`config.mk`:
```
export PLATFORM = asap7
export DESIGN_NAME = vend_arbiter
export DESIGN_NICKNAME = d
export VERILOG_FILES = /design/src/rtl/vend_arbiter.sv
export SDC_FILE = /design/constraint.sdc
export NUM_CORES = 1
export LEC_CHECK = 0
export ABC_CLOCK_PERIOD_IN_PS = 587
export BUFFER_PORTS_ARGS = -buffer_cell BUFx2_ASAP7_75t_R
export CAP_MARGIN = 30
export CORE_UTILIZATION = 42
export CORNER = TC
export DETAILED_ROUTE_END_ITERATION = 7
export PLACE_DENSITY = 0.73
export SLEW_MARGIN = 10
export SYNTH_ARGS = -nofsm -noshare
export SYNTH_HDL_FRONTEND = slang
export SYNTH_SLANG_ARGS = --single-unit
export TNS_END_PERCENT = 100
```
`constraint.sdc`:
```
# times in ps, capacitances in fF
create_clock -name clock -period 587 [get_ports clock]
set_input_delay 58.7 -clock clock [delete_from_list [all_inputs] [get_ports clock]]
set_output_delay 58.7 -clock clock [all_outputs]
set_load 2 [all_outputs]
```
`src/rtl/vend_arbiter.sv`:
```
// Two-slot coin arbiter: per-slot coin FIFOs, round-robin pop into a 0..3 credit, vend handshake.
// Coin-to-credit latency 2 cycles; full FIFOs reject; optional watchdog via VEND_ARBITER_WATCHDOG_EN.
module vend_fifo #(
  parameter int DEPTH = 2
) (
  input  logic       clock,
  input  logic       reset,
  input  logic       push,
  input  logic [1:0] push_dat,
  input  logic       pop,
  output logic [1:0] pop_dat,
  output logic       empty,
  output logic       full
);
  localparam int AW = $clog2(DEPTH);

  logic [1:0]    mem_q [DEPTH];
  logic [1:0]    mem_d [DEPTH];
  logic [AW-1:0] rd_ptr_q, rd_ptr_d, wr_ptr_q, wr_ptr_d;
  logic [AW:0]   count_q, count_d;
  logic          wr_en, rd_en;

  always_comb begin
    empty    = (count_q == '0);
    full     = (count_q == (AW+1)'(DEPTH));
    rd_en    = pop && !empty;
    // A full FIFO still takes a write when the same cycle frees a slot.
    wr_en    = push && (!full || rd_en);
    pop_dat  = mem_q[rd_ptr_q];
    mem_d    = mem_q;
    rd_ptr_d = rd_ptr_q;
    wr_ptr_d = wr_ptr_q;
    if (wr_en) begin
      mem_d[wr_ptr_q] = push_dat;
      wr_ptr_d        = wr_ptr_q + AW'(1);
    end
    if (rd_en) rd_ptr_d = rd_ptr_q + AW'(1);
    count_d = count_q + (AW+1)'(wr_en) - (AW+1)'(rd_en);
  end

  always_ff @(posedge clock) begin
    if (reset) begin
      rd_ptr_q <= '0;
      wr_ptr_q <= '0;
      count_q  <= '0;
    end else begin
      rd_ptr_q <= rd_ptr_d;
      wr_ptr_q <= wr_ptr_d;
      count_q  <= count_d;
    end
  end

  always_ff @(posedge clock) mem_q <= mem_d;
endmodule

module vend_arbiter #(
  parameter int         FIFO_DEPTH = 2,
  parameter logic [7:0] WDOG_LIMIT = 8'd255
) (
  input  logic       clock,
  input  logic       reset,
  input  logic [1:0] coinA,
  input  logic [1:0] coinB,
  input  logic       vend_ack,
  output logic       vend_req,
  output logic [3:0] credit,
  output logic       rejectA,
  output logic       rejectB,
  output logic       busy
`ifdef VEND_ARBITER_WATCHDOG_EN
  , output logic     fault
`endif
);
  typedef enum logic [1:0] {
    ST_IDLE = 2'd0,
    ST_VEND = 2'd1
`ifdef VEND_ARBITER_WATCHDOG_EN
    , ST_FAULT = 2'd2
`endif
  } state_t;

  state_t     state_q, state_d;
  logic       ptr_b_q, ptr_b_d;
  logic [3:0] credit_q, credit_d;
  logic       vend_req_q, vend_req_d;
  logic       rej_a_q, rej_a_d, rej_b_q, rej_b_d;
  logic       a_empty, a_full, b_empty, b_full, pop_a, pop_b;
  logic [1:0] a_dat, b_dat;
  logic [3:0] coin_val, sum;
`ifdef VEND_ARBITER_WATCHDOG_EN
  logic [7:0] wdog_q, wdog_d;
  logic       fault_q, fault_d;
`else
  logic       unused_wdog;
  assign unused_wdog = ^WDOG_LIMIT;
`endif

  vend_fifo #(.DEPTH(FIFO_DEPTH)) u_fifo_a (
    .clock(clock), .reset(reset), .push(coinA != 2'b00), .push_dat(coinA),
    .pop(pop_a), .pop_dat(a_dat), .empty(a_empty), .full(a_full)
  );
  vend_fifo #(.DEPTH(FIFO_DEPTH)) u_fifo_b (
    .clock(clock), .reset(reset), .push(coinB != 2'b00), .push_dat(coinB),
    .pop(pop_b), .pop_dat(b_dat), .empty(b_empty), .full(b_full)
  );

  always_comb begin
    state_d  = state_q;
    ptr_b_d  = ptr_b_q;
    credit_d = credit_q;
    pop_a    = 1'b0;
    pop_b    = 1'b0;
    coin_val = 4'd0;
    sum      = 4'd0;
`ifdef VEND_ARBITER_WATCHDOG_EN
    wdog_d   = wdog_q;
`endif
    case (state_q)
      ST_IDLE: begin
        // ptr_b_q set means slot B has priority when both hold coins.
        if (!a_empty && (b_empty || !ptr_b_q)) pop_a = 1'b1;
        else if (!b_empty)                     pop_b = 1'b1;
        case (pop_b ? b_dat : a_dat)
          2'b01:   coin_val = 4'd1;
          2'b10:   coin_val = 4'd3;
          2'b11:   coin_val = 4'd5;
          default: coin_val = 4'd0;
        endcase
        sum = credit_q + coin_val;
        if (pop_a || pop_b) begin
          ptr_b_d = pop_a;
          if (sum < 4'd4) begin
            credit_d = sum;
          end else begin
            credit_d = (sum > 4'd7) ? 4'd3 : sum - 4'd4;
            state_d  = ST_VEND;
`ifdef VEND_ARBITER_WATCHDOG_EN
            wdog_d   = 8'd0;
`endif
          end
        end
      end
      ST_VEND: begin
        if (vend_ack) state_d = ST_IDLE;
`ifdef VEND_ARBITER_WATCHDOG_EN
        else begin
          wdog_d = wdog_q + 8'd1;
          if (wdog_d == WDOG_LIMIT) state_d = ST_FAULT;
        end
`endif
      end
      default: state_d = state_q;
    endcase
    rej_a_d    = (coinA != 2'b00) && a_full && !pop_a;
    rej_b_d    = (coinB != 2'b00) && b_full && !pop_b;
    vend_req_d = (state_d == ST_VEND);
`ifdef VEND_ARBITER_WATCHDOG_EN
    fault_d    = (state_d == ST_FAULT);
`endif
  end

  always_ff @(posedge clock) begin
    if (reset) begin
      state_q    <= ST_IDLE;
      ptr_b_q    <= 1'b0;
      credit_q   <= 4'd0;
      vend_req_q <= 1'b0;
      rej_a_q    <= 1'b0;
      rej_b_q    <= 1'b0;
`ifdef VEND_ARBITER_WATCHDOG_EN
      wdog_q     <= 8'd0;
      fault_q    <= 1'b0;
`endif
    end else begin
      state_q    <= state_d;
      ptr_b_q    <= ptr_b_d;
      credit_q   <= credit_d;
      vend_req_q <= vend_req_d;
      rej_a_q    <= rej_a_d;
      rej_b_q    <= rej_b_d;
`ifdef VEND_ARBITER_WATCHDOG_EN
      wdog_q     <= wdog_d;
      fault_q    <= fault_d;
`endif
    end
  end

  assign vend_req = vend_req_q;
  assign credit   = credit_q;
  assign rejectA  = rej_a_q;
  assign rejectB  = rej_b_q;
  assign busy     = (state_q != ST_IDLE) || !a_empty || !b_empty;
`ifdef VEND_ARBITER_WATCHDOG_EN
  assign fault    = fault_q;
`endif
endmodule

```
## Word-level counts from Yosys, hierarchy flattened

Cells that the tools add are included.

- Bitwise logic cells: 4
- Shifts and indexed selects: 0
- Div/mod/pow operators: 0
- Eq/ne operators: 7
- $mul: 0
- $add $sub $neg: 10
- Mux-type cells: 28
- $lt $le $gt $ge: 8
- Reductions and logical operators: 31

Operators by type and width:

| operator | number |
|---|---|
| $mux W2 | 12 |
| $mux W4 | 3 |
| $logic_and A1 B1 Y1 | 11 |
| $pmux W3 S3 | 1 |
| $bwmux W4 | 2 |
| $eq A2 B2 Y1 const B | 4 |
| $ge A2 B2 Y1 const B | 4 |
| $not A1 Y2 | 4 |
| $logic_not A1 Y1 | 7 |
| $mux W1 | 7 |
| $eq A2 B1 Y1 const B | 3 |
| $logic_not A2 Y1 | 3 |
| $logic_or A1 B1 Y1 | 6 |
| $reduce_bool A2 Y1 | 3 |
| $add A1 B1 Y1 const B | 4 |
| $add A2 B1 Y2 | 2 |
| $add A4 B4 Y4 | 1 |
| $demux W2 S1 | 2 |
| $gt A4 B3 Y1 const B | 1 |
| $lt A2 B1 Y1 const B | 2 |
| $lt A4 B3 Y1 const B | 1 |
| $pmux W2 S2 | 1 |
| $sub A2 B1 Y2 | 2 |
| $sub A4 B3 Y4 const B | 1 |
| $reduce_and A2 Y1 | 1 |

- Input port bits: 7
- Memory bits (writable): 0
- Word-level logic and storage cells: 104
- ROM bits: 0
- Register bits: 26
- Memories: 0
- Latch bits: 0

## Depth between registers and ports, before layout

Gate-level depths: netlist of run 1.

- Depth in word-level cells: 15
- Mapped depth: 12

## Hierarchy

A second synthesis of run 1 with hierarchy kept.

- Cells, all modules: 164
- Area, all modules: 19.916 um^2

Modules (own cells, without submodules):

| module | area an instance (um^2) | sequential area each (um^2) | cells each | times used |
|---|---|---|---|---|
| vend_arbiter | 7.246 | 2.041 | 66 | 1 |
| vend_fifo at u_fifo_b | 6.371 | 2.333 | 50 | 1 |
| vend_fifo at u_fifo_a | 6.299 | 2.333 | 48 | 1 |

## Worst setup path after synthesis of run 1

No wires, ideal clock.

- Path type: register to register
- Start: register u_fifo_b.count_q[1]
- End: register credit_q[1], in the netlist credit[1]
- Period minus slack after synthesis: 318.0 ps
- Arrival: 297.1 ps
- Slack: 269.0 ps
- Buffers on the path: 1
- Stages on the path, launching flop included: 12
- Setup time: 20.9 ps
- Data required time: 566.1 ps
- Cell sequence: DFFHQNx1 -> AND2x4 -> AO21x1 -> BUFx6f -> NAND2x1 -> OA21x2 -> INVx1 -> NAND2x1 -> FAx1 -> NOR2x1 -> AO21x1 -> AOI21x1

- Longest elaborated chain between the ends: 13
- Elaborated cells between the ends (all ways): 22

Ends and longest elaborated chain:

| what | line | RTL |
|---|---|---|
| from (decl) | 20 | `logic [AW:0] count_q, count_d;` |
| from (signal assigned) | 49 | `count_q <= count_d;` |
| $logic_not A2 Y1 (*) | 24 | `empty = (count_q == '0);` |
| $logic_or A1 B1 Y1 | 121 | `if (!a_empty && (b_empty \|\| !ptr_b_q)) pop_a = 1'b1;` |
| $logic_and A1 B1 Y1 | 121 |  |
| $mux W1 | 121 |  |
| $mux W1 | 118 | `case (state_q)` |
| $mux W2 | 123 | `case (pop_b ? b_dat : a_dat)` |
| $eq A2 B2 Y1 / $eq A2 B1 Y1 (equally long branches) | 123 |  |
| $pmux W3 S3 | 123 |  |
| $mux W4 | 118 |  |
| $add A4 B4 Y4 | 129 | `sum = credit_q + coin_val;` |
| $sub A4 B3 Y4 / $gt A4 B3 Y1 (equally long branches) | 135 | `credit_d = (sum > 4'd7) ? 4'd3 : sum - 4'd4;` |
| $mux W4 | 135 |  |
| $mux W4 | 132 | `if (sum < 4'd4) begin` |
| to (signal assigned) | 177 | `credit_q <= credit_d;` |
| to (decl) | 84 | `logic [3:0] credit_q, credit_d;` |

Every way passes the cells marked *; elsewhere a longest branch is shown, timed or not. The select of a mux whose other input is x is not followed.
A chain may end at the register's enable or synchronous reset.

## Worst setup path after layout of run 1

Same ends and word-level chain as after synthesis.

==> results of run 1 <==
==> synthesized netlist by cell type <==
master / count / area share (%)
NAND2x2: 1 / 0.78
XOR2x2: 1 / 0.86
AND3x1: 2 / 0.94
AO21x1: 16 / 7.5
OR4x1: 1 / 0.55
OR3x2: 2 / 1.1
AND2x4: 1 / 0.78
AOI211x1: 2 / 1.9
BUFx6f: 2 / 1.6
BUFx3: 1 / 0.47
XNOR2x2: 3 / 2.6
NAND3x1: 1 / 0.86
AND4x1: 2 / 1.1
FAx1: 1 / 1.1
TIELOx1: 1 / 0.23
DFFHQNx1: 23 / 36
AO33x2: 2 / 1.6
NAND2x1: 15 / 7.0
AOI21x1: 4 / 2.5
BUFx2: 5 / 2.0
OAI21x1: 1 / 0.63
OR3x1: 2 / 0.94
OR5x1: 2 / 1.3
AND2x2: 10 / 4.7
AO221x1: 1 / 0.78
OA22x2: 1 / 0.78
OA211x2: 6 / 3.8
OA21x2: 10 / 5.5
NOR2x1: 11 / 5.2
INVx1: 22 / 5.2
==> placed cells by master (no fill, tap or decap), types with 2 or more instances in the layout <==
| master | n |
|---|---|
| AO21x1 | 16 |
| XNOR2x2 | 3 |
| NOR2x1 | 11 |
| AND2x2 | 10 |
| OA21x2 | 10 |
| OR3x2 | 2 |
| TIELOx1 | 2 |
| AND4x1 | 2 |
| AOI21x1 | 4 |
| DFFHQNx1 | 23 |
| AO33x2 | 2 |
| OR5x1 | 2 |
| OA211x2 | 6 |
| BUFx2 | 15 |
| AND3x1 | 2 |
| OR3x1 | 2 |
| AOI211x1 | 2 |
| INVx1 | 22 |
| NAND2x1 | 15 |
==> per-layer routing <==
layer | share of wire [%] | wire, microns | track usage [%] | vias up
M6 | 0 | 0 | 0 | 0
M5 | 5.3 | 15 | 2.85 | 0
M1 | - | - | - | 517
M2 | 38 | 108 | 9.81 | 647
M3 | 52 | 146 | 10.4 | 53
M4 | 4.2 | 12 | 0.762 | 13
M7 | 0 | 0 | 0 | -
==> worst max-delay path, cell delays in order (launching register included) <==
cell      delay [ps]
DFFHQNx1          75
AND2x4            33
AO21x1            43
NAND2x1           23
OA21x2            27
INVx1             10
NAND2x1           16
FAx1              49
NOR2x1            20
AO21x1            27
AOI21x1           12
==> final timing paths <==
| path | end | start | depth (start not counted) | slack (ps) |
|---|---|---|---|---|
| max | credit[1]$_SDFFE_PP0P_ | u_fifo_b.count_q[1]$_SDFF_PP0_ | 10 | 238 |
| min reg2reg | u_fifo_b.mem_q[3]$_DFFE_PP_ | u_fifo_b.mem_q[3]$_DFFE_PP_ | 2 | 64 |
| min | credit[1]$_SDFFE_PP0P_ | reset | 2 | 23 |
| max reg2reg | credit[1]$_SDFFE_PP0P_ | u_fifo_b.count_q[1]$_SDFF_PP0_ | 10 | 238 |
==> report_power, final <==
part           total [mW]  leakage, nW  internal (mW)  switching (mW)
clock              0.0265        0.512         0.0124          0.0141
combinational       0.143         9.77         0.0728          0.0698
sequential         0.0931         5.21         0.0753          0.0178
total               0.262         15.5          0.161           0.102
==> metrics by stage <==
| stage | total power [mW] | util, % |
|---|---|---|
| 4_1_cts | 0.263 | 48.3 |
| 3_3_place_gp | 0.234 | 47.3 |
| 2_1_floorplan | 0.230 | - |
| 3_5_place_dp | 0.237 | 47.3 |
| 5_1_grt | 0.272 | 48.3 |
| 6_report | 0.262 | 48.3 |
==> sequential cells by signal (all words and copies together) (netlist names) <==
| signal | flops |
|---|---|
| credit | 2 |
| ptr_b_q | 1 |
| rejectA | 1 |
| rejectB | 1 |
| state_q | 1 |
| u_fifo_a.count_q | 2 |
| u_fifo_a.mem_q | 4 |
| u_fifo_a.rd_ptr_q | 1 |
| u_fifo_a.wr_ptr_q | 1 |
| u_fifo_b.count_q | 2 |
| u_fifo_b.mem_q | 4 |
| u_fifo_b.rd_ptr_q | 1 |
| u_fifo_b.wr_ptr_q | 1 |
| vend_req | 1 |
==> cells by family after synthesis <==
group | count (synthesis) | share of synthesized area, %
flops | 23 | 36.0
fa+ha+maj | 1 | 1.10
other cells | 1 | 0.235
xor+xnor | 4 | 3.44
simple gates | 50 | 25.2
buf+inv | 30 | 9.15
compound gates | 43 | 24.9
==> area by class of cell <==
| cell class | instances | share of cell area [%] |
|---|---|---|
| multi-input combinational | 98 | 49.3 |
| sequential | 23 | 32.5 |
| tap | 48 | 6.78 |
| inverter | 22 | 4.66 |
| timing repair buffer | 12 | 4.24 |
| clock buffer | 4 | 2.05 |
| tie | 2 | 0.424 |
==> metrics.log, run 1 <==
[metrics] register area share after synthesis: 36.0%
[metrics] area of the core: 42.7 sq um
[metrics] library cells used by synthesis: 30
[metrics] pre-CTS worst setup slack: 245 ps
[metrics] Cell Count, Final, Fillers Out: 209
[metrics] First-pass DRT Iterations: 3
[metrics] initial core utilization: 43.6%
[metrics] Vias: 1230
[metrics] share of layout cells above drive strength 1: 32.9%
[metrics] Post-layout nets: 170
[metrics] smallest setup slack after layout: 238 ps
[metrics] global route total overflow: 0
[metrics] number of register bits inferred by synthesis: 23
[metrics] setup fix buffers added after clock tree synthesis: 0
[metrics] # H-tree levels: 1
[metrics] startpoint type of the worst setup path: flip-flop
[metrics] aggregate negative setup slack: 0 ps
[metrics] max capacitance violation total: 0
[metrics] Seq. cell area: 6.71 sq um
[metrics] kind of path behind the tightest hold check: in2reg
[metrics] antenna-violating nets left: 0
[metrics] minimum clock period: 349 ps
[metrics] total DRC errors in the routed layout: 0
[metrics] average wire per cell in the routed design: 1.35 microns
[metrics] Max Freq: 2870 MHz
[metrics] Filler Cells Inserted: 234
[metrics] aggregate routed wire length: 283 microns
[metrics] Die Ht: 8.66 microns
[metrics] 1st-iter DRT viols: 24
[metrics] die area: 75.0 sq um
[metrics] CTS tree: done
[metrics] critical path endpoint category: flip-flop
[metrics] number of buffer cells added on primary ports: 12
[metrics] Final HPWL DP: 224 microns
[metrics] Final period util: 59.4%
[metrics] Yosys warnings: 1
[metrics] clock insertion delay at the later pin of the skew report: 49 ps
[metrics] first-pass GRT wire length: 481 microns
[metrics] post-route cell area: 20.6 sq um
[metrics] clock transition at the register clock pins on the worst setup and hold paths after CTS: 40 ps
[metrics] area after detailed placement: 20.2 sq um
[metrics] number of resized instances in the post-cts repair step: 0
[metrics] clock skew: 4.82 ps
[metrics] final antenna diode count: 0
[metrics] per-instance average area after synthesis: 0.123 sq um
[metrics] setup repair after global routing missed its margin: false
[metrics] Rows: 24
[metrics] Max-slew headroom: 76.7%
[metrics] status: finished clean
[metrics] setup-violating endpoint count in the final report: 0
[metrics] number of clock buffers inserted by TritonCTS: 3
[metrics] total routing resource utilization after global routing: 4.92%
[metrics] routability congestion estimate: 0.501
[metrics] peak fanout along the critical path: 8
[metrics] number of endpoints with negative hold slack in the final report: 0
[metrics] number of I/O pins: 15
[metrics] total area of multi-input combinational cells: 10.2 sq um
[metrics] post-synthesis cell area: 18.6 sq um
[metrics] clock tree root buffer cell: BUFx2
[metrics] actual slew at the worst max-slew pin: 74.7 ps
[metrics] IR drop worst, VDD: 0.00191 V
[metrics] hold buffer count at CTS: 0
[metrics] maximum number of pins on one net before global-route repair: 14
[metrics] arrival time worst endpoint: 384 ps
[metrics] max-slew violation count: 0
[metrics] CP Data Required Time: 623 ps
[metrics] count of placed standard cells including taps: 205
[metrics] vias in the first global route: 1191
[metrics] Setup CP Type: reg2reg
[metrics] total power divided by cell area: 12700 mW/mm^2
[metrics] floorplan die width: 8.66 microns
[metrics] relative area change from synthesis to final layout: 10.7%
[metrics] CTS Buffer Depth: 2
[metrics] drt via density: 5.89
[metrics] gate count of the mapped netlist: 152
[metrics] clock sink count: 23
[metrics] final-layout worst hold slack: 23.4 ps
[metrics] leakage: 15.5 nW
Note: power is estimated with default switching activity, not from simulation.
==> inputs of run 2 (changes only) <==
--- a/config.mk
+++ b/config.mk
@@ -5,7 +5,7 @@
 export SDC_FILE = /design/constraint.sdc
 export NUM_CORES = 1
 export LEC_CHECK = 0
-export ABC_CLOCK_PERIOD_IN_PS = 587
+export ABC_CLOCK_PERIOD_IN_PS = 340
 export BUFFER_PORTS_ARGS = -buffer_cell BUFx2_ASAP7_75t_R
 export CAP_MARGIN = 30
 export CORE_UTILIZATION = 42
==> constraint.sdc (replaced) <==
# times in ps, capacitances in fF
create_clock -name clock -period 340 [get_ports clock]
set_input_delay 34 -clock clock [delete_from_list [all_inputs] [get_ports clock]]
set_output_delay 34 -clock clock [all_outputs]
set_load 2 [all_outputs]
==> metrics.log, run 2 (synthesized netlist as in run 1, its figures left out) <==
[metrics] CP Data Required Time: 375 ps
[metrics] beginning of the worst register-to-register path: u_fifo_b.count_q[0]$_SDFF_PP0_
[metrics] Routed M3 length: 141 microns
[metrics] post-layout util: 49.4%
[metrics] Max Freq: 3150 MHz
[metrics] status: finished clean
[metrics] number of I/O pins: 15
[metrics] number of clock buffers inserted by TritonCTS: 3
[metrics] sequential share of power: 33.7%
[metrics] max-slew violation count: 0
[metrics] highest-count cells in the layout ignoring fill and taps: 23 x DFFHQNx1, 22 x INVx1, 16 x BUFx2
[metrics] peak fanout along the critical path: 8
[metrics] # H-tree levels: 1
[metrics] first-pass GRT wire length: 466 microns
[metrics] die area: 75.0 sq um
[metrics] global route total overflow: 0
[metrics] maximum number of pins on one net before global-route repair: 14
[metrics] drt via density: 5.71
[metrics] average wire per cell in the routed design: 1.31 microns
[metrics] Setup CP Type: reg2reg
[metrics] relative area change from synthesis to final layout: 13.1%
[metrics] clock skew: 4.44 ps
[metrics] leakage: 16.2 nW
[metrics] aggregate routed wire length: 280 microns
[metrics] pre-CTS worst setup slack: 17.9 ps
[metrics] Rows: 24
[metrics] number of endpoints with negative hold slack in the final report: 0
[metrics] worst-case register-to-register setup slack: 22 ps
[metrics] setup fix buffers added after clock tree synthesis: 0
[metrics] startpoint type of the worst setup path: flip-flop
[metrics] area after detailed placement: 20.6 sq um
[metrics] total DRC errors in the routed layout: 0
[metrics] combinational share of power: 56.3%
[metrics] reg-to-reg endpoint: credit[1]$_SDFFE_PP0P_
[metrics] minimum clock period: 318 ps
[metrics] detailed-routed wire length on M4: 12 microns
[metrics] HP Start: coinA[1]
[metrics] total routing resource utilization after global routing: 4.75%
[metrics] arrival time worst endpoint: 353 ps
[metrics] internal power: 284 uW
[metrics] floorplan die width: 8.66 microns
[metrics] destination of the critical timing path: credit[1]$_SDFFE_PP0P_
[metrics] clock sink count: 23
[metrics] vias in the first global route: 1146
[metrics] max capacitance violation total: 0
[metrics] aggregate negative setup slack: 0 ps
[metrics] total power divided by cell area: 21800 mW/mm^2
[metrics] initial core utilization: 43.6%
[metrics] Final period util: 93.4%
[metrics] area of the core: 42.7 sq um
[metrics] Die Ht: 8.66 microns
[metrics] final antenna diode count: 0
[metrics] critical path endpoint category: flip-flop
[metrics] post-route cell area: 21.1 sq um
[metrics] Seq. cell area: 6.71 sq um
[metrics] most common library cell in the layout ignoring fill and taps: DFFHQNx1
[metrics] M2 global-route usage: 9.88%
[metrics] registers with the most flip-flops: u_fifo_a.mem_q (4), u_fifo_b.mem_q (4)
[metrics] Max-slew headroom: 76.9%
[metrics] IR drop worst, VDD: 0.00358 V
[metrics] CTS tree: done
[metrics] Final HPWL DP: 226 microns
[metrics] share of layout cells above drive strength 1: 35.5%
[metrics] total routed wire length on the M2 layer: 111 microns
[metrics] kind of path behind the tightest hold check: in2reg
[metrics] setup repair after global routing missed its margin: false
[metrics] antenna-violating nets left: 0
[metrics] CTS Buffer Depth: 2
[metrics] actual slew at the worst max-slew pin: 73.8 ps
[metrics] launching element of the worst setup path: u_fifo_b.count_q[0]$_SDFF_PP0_
[metrics] Vias: 1222
[metrics] 1st-iter DRT viols: 8
[metrics] smallest setup slack after layout: 22.5 ps
[metrics] M3 layer usage reported by global route: 9.51%
[metrics] clock tree root buffer cell: BUFx2
[metrics] clock transition at the register clock pins on the worst setup and hold paths after CTS: 40 ps
[metrics] First-pass DRT Iterations: 3
[metrics] number of buffer cells added on primary ports: 12
[metrics] Post-layout nets: 175
[metrics] Clk network pwr share: 10.0%
[metrics] Switch Pwr: 177 uW
[metrics] clock insertion delay at the later pin of the skew report: 49 ps
[metrics] global routing's busiest layer: M2
[metrics] Sw Share: 38.4%
[metrics] setup-violating endpoint count in the final report: 0
[metrics] routability congestion estimate: 0.500
[metrics] Filler Cells Inserted: 222
[metrics] total area of multi-input combinational cells: 10.2 sq um
[metrics] GRT M4 Usage: 0.762%
[metrics] Worst R2R Path Depth: 10
run 2: cell count changes in the layout (fill, tap and decap cells not counted), sizes merged:
cell and change:
BUF +5
run 2: layout make-up:
| class | count | area share, % |
|---|---|---|
| Clock buffer | 4 | 2.01 |
| Timing Repair Buffer | 17 | 6.16 |
| Tie cell | 2 | 0.415 |
| Tap cell | 48 | 6.64 |
| Multi-Input combinational cell | 98 | 48.4 |
| Inverter | 22 | 4.57 |
| Sequential cell | 23 | 31.8 |
run 2: power groups by stage:
stage,sequential [mW],combinational (mW),clock [mW]
after CTS,0.155,0.259,0.0468
after floorplan,0.159,0.238,0
after global routing,0.157,0.271,0.0486
after detailed placement,0.159,0.258,0
final,0.155,0.259,0.0459
after global placement,0.159,0.252,0
run 2: how the worst min path moves through the flow:
stage | endpoint | cells after the start | slack, ps
5_1_grt | u_fifo_a.mem_q[1]$_DFFE_PP_ | 2 | 2
4_1_cts | u_fifo_a.mem_q[1]$_DFFE_PP_ | 2 | 3
6_report | u_fifo_a.mem_q[1]$_DFFE_PP_ | 2 | 4
2_1_floorplan | u_fifo_a.mem_q[0]$_DFFE_PP_ | 1 | 42
3_3_place_gp | credit[1]$_SDFFE_PP0P_ | 2 | 58
3_5_place_dp | credit[1]$_SDFFE_PP0P_ | 2 | 59
run 2: timing repair:
action,4_1_cts,5_1_grt
resized for setup,0,1
hold buffers,1,0
setup endpoints to repair,0,1
hold endpoints to repair,2,0
run 2: routing by layer:
| layer | share of wire [%] | vias up |
|---|---|---|
| M3 | 50 | 39 |
| M1 | - | 527 |
| M6 | 0 | 0 |
| M4 | 4.3 | 12 |
| M2 | 40 | 644 |
| M7 | 0 | - |
| M5 | 5.0 | 0 |
run 2: worst max-delay path: stages, from the launching register on:
cell and delay, ps:
DFFHQNx1 63, AND2x4 26, AO21x2 37, NAND2x1 18, OA21x2 26, INVx1 10
NAND2x1 18, FAx1 47, NOR2x1 19, AO21x1 27, AOI21x1 12
run 2: metrics by stage:
step	std cells	hold WS (ps)	total power [mW]
finish	214	4.17	0.460
global route	214	1.55	0.476
CTS	214	2.51	0.461
detailed placement	209	58.9	0.417
global placement	209	57.9	0.411
floorplan	153	42.2	0.397
==> inputs of run 3 (changes only) <==
--- a/config.mk
+++ b/config.mk
@@ -5,7 +5,7 @@
 export SDC_FILE = /design/constraint.sdc
 export NUM_CORES = 1
 export LEC_CHECK = 0
-export ABC_CLOCK_PERIOD_IN_PS = 340
+export ABC_CLOCK_PERIOD_IN_PS = 330
 export BUFFER_PORTS_ARGS = -buffer_cell BUFx2_ASAP7_75t_R
 export CAP_MARGIN = 30
 export CORE_UTILIZATION = 42
==> constraint.sdc (replaced) <==
# times in ps, capacitances in fF
create_clock -name clock -period 330 [get_ports clock]
set_input_delay 33 -clock clock [delete_from_list [all_inputs] [get_ports clock]]
set_output_delay 33 -clock clock [all_outputs]
set_load 2 [all_outputs]
==> metrics.log, run 3 (synthesized netlist as in run 1, its figures left out) <==
[metrics] clock tree root buffer cell: BUFx2
[metrics] vias in the first global route: 1206
[metrics] setup repair after global routing missed its margin: false
[metrics] drt via density: 5.77
[metrics] maximum number of pins on one net before global-route repair: 14
[metrics] kind of path behind the tightest hold check: in2reg
[metrics] 1st-iter DRT viols: 26
[metrics] minimum clock period: 313 ps
[metrics] Final period util: 94.9%
[metrics] global route total overflow: 0
[metrics] total power divided by cell area: 22400 mW/mm^2
[metrics] total DRC errors in the routed layout: 0
[metrics] final antenna diode count: 0
[metrics] aggregate negative setup slack: 0 ps
[metrics] setup-violating endpoint count in the final report: 0
[metrics] actual slew at the worst max-slew pin: 73.1 ps
[metrics] smallest setup slack after layout: 16.7 ps
[metrics] initial core utilization: 43.6%
[metrics] die area: 75.0 sq um
[metrics] max-slew violation count: 0
[metrics] CP Data Required Time: 365 ps
[metrics] Cell Count, Final, Fillers Out: 214
[metrics] clock transition at the register clock pins on the worst setup and hold paths after CTS: 39 ps
[metrics] number of clock buffers inserted by TritonCTS: 3
[metrics] CTS Buffer Depth: 2
[metrics] startpoint type of the worst setup path: flip-flop
[metrics] Setup CP Type: reg2reg
[metrics] final-layout worst hold slack: 3.35 ps
[metrics] pre-CTS worst setup slack: 9.37 ps
[metrics] total routing resource utilization after global routing: 4.72%
[metrics] Die Ht: 8.66 microns
[metrics] CTS tree: done
[metrics] count of cells along the worst hold path: 2
[metrics] Power Total: 472 uW
[metrics] Max-slew headroom: 77.1%
[metrics] number of I/O pins: 15
[metrics] average wire per cell in the routed design: 1.26 microns
[metrics] Rows: 24
[metrics] Max Freq: 3190 MHz
[metrics] Final HPWL DP: 220 microns
[metrics] First-pass DRT Iterations: 3
[metrics] share of layout cells above drive strength 1: 35.5%
[metrics] clock sink count: 23
[metrics] status: finished clean
[metrics] number of buffer cells added on primary ports: 12
[metrics] # H-tree levels: 1
[metrics] max capacitance violation total: 0
[metrics] setup fix buffers added after clock tree synthesis: 0
[metrics] count of placed standard cells including taps: 209
[metrics] highest-count cells in the layout ignoring fill and taps: 23 x DFFHQNx1, 22 x INVx1, 16 x BUFx2
[metrics] Vias: 1234
[metrics] arrival time worst endpoint: 348 ps
[metrics] antenna-violating nets left: 0
[metrics] Worst R2R Path Depth: 10
[metrics] clock insertion delay at the later pin of the skew report: 49 ps
[metrics] most common library cell in the layout ignoring fill and taps: DFFHQNx1
[metrics] IR drop worst, VDD: 0.00395 V
[metrics] aggregate routed wire length: 269 microns
[metrics] critical path endpoint category: flip-flop
[metrics] relative area change from synthesis to final layout: 13.1%
[metrics] peak fanout along the critical path: 8
[metrics] registers with the most flip-flops: u_fifo_a.mem_q (4), u_fifo_b.mem_q (4)
[metrics] floorplan die width: 8.66 microns
[metrics] first-pass GRT wire length: 474 microns
[metrics] leakage: 16.2 nW
[metrics] area of the core: 42.7 sq um
[metrics] routability congestion estimate: 0.500
[metrics] number of endpoints with negative hold slack in the final report: 0
[metrics] clock skew: 4.38 ps
[metrics] Filler Cells Inserted: 210
[metrics] Post-layout nets: 175
-- run 3: critical path: stages, from the launching register on --
cell and delay (ps):
DFFHQNx1 62, AND2x4 28, AO21x2 38, NAND2x1 18, OA21x2 25, INVx1 10, NAND2x1 16, FAx1 44
NOR2x1 20, AO21x1 26, AOI21x1 12
-- run 3: worst paths after layout --
check / startpoint / end / slack, ps
setup / recovery: u_fifo_b.count_q[1]$_SDFF_PP0_ / credit[1]$_SDFFE_PP0P_ / 17
hold / removal: coinA[1] / u_fifo_a.mem_q[3]$_DFFE_PP_ / 3
setup reg to reg: u_fifo_b.count_q[1]$_SDFF_PP0_ / credit[1]$_SDFFE_PP0P_ / 17
hold reg to reg: u_fifo_b.mem_q[3]$_DFFE_PP_ / u_fifo_b.mem_q[3]$_DFFE_PP_ / 64
-- run 3: layout make-up --
cell class	instances	area, sq um	share of cell area [%]
repair buffers	17	1.30	6.16
flip-flops and latches	23	6.71	31.8
well taps	48	1.40	6.64
inverters	22	0.962	4.57
multi-input cells	98	10.2	48.4
clock buffers	4	0.423	2.01
tie cells	2	0.0875	0.415
-- run 3: layer usage --
metal  global-route usage (%)  wire length [microns]  up-vias
M4                      0.980                     12       15
M3                       9.59                    135       42
M2                       9.94                    108      650
M5                       2.34                     12        0
M1                          -                      -      527
M6                          0                      0        0
M7                          0                      0        -
-- run 3: repair_timing --
action,in CTS,in global routing
endpoints found under the hold margin,3,0
hold buffers,1,0
setup endpoints to repair,0,1
resized for setup,0,1
-- run 3: per-stage QoR --
step           utilization, %  area [sq um]
6_report                 49.4          21.1
5_1_grt                  49.4          21.1
4_1_cts                  49.3          21.1
3_5_place_dp             48.2          20.6
3_3_place_gp             48.2          20.6
2_1_floorplan               -          18.7
-- run 3: power breakdown --
part / leakage, nW / internal, mW / switching, mW
registers: 5.21 / 0.134 / 0.0257
clock network: 0.512 / 0.0221 / 0.0249
logic: 10.4 / 0.136 / 0.129
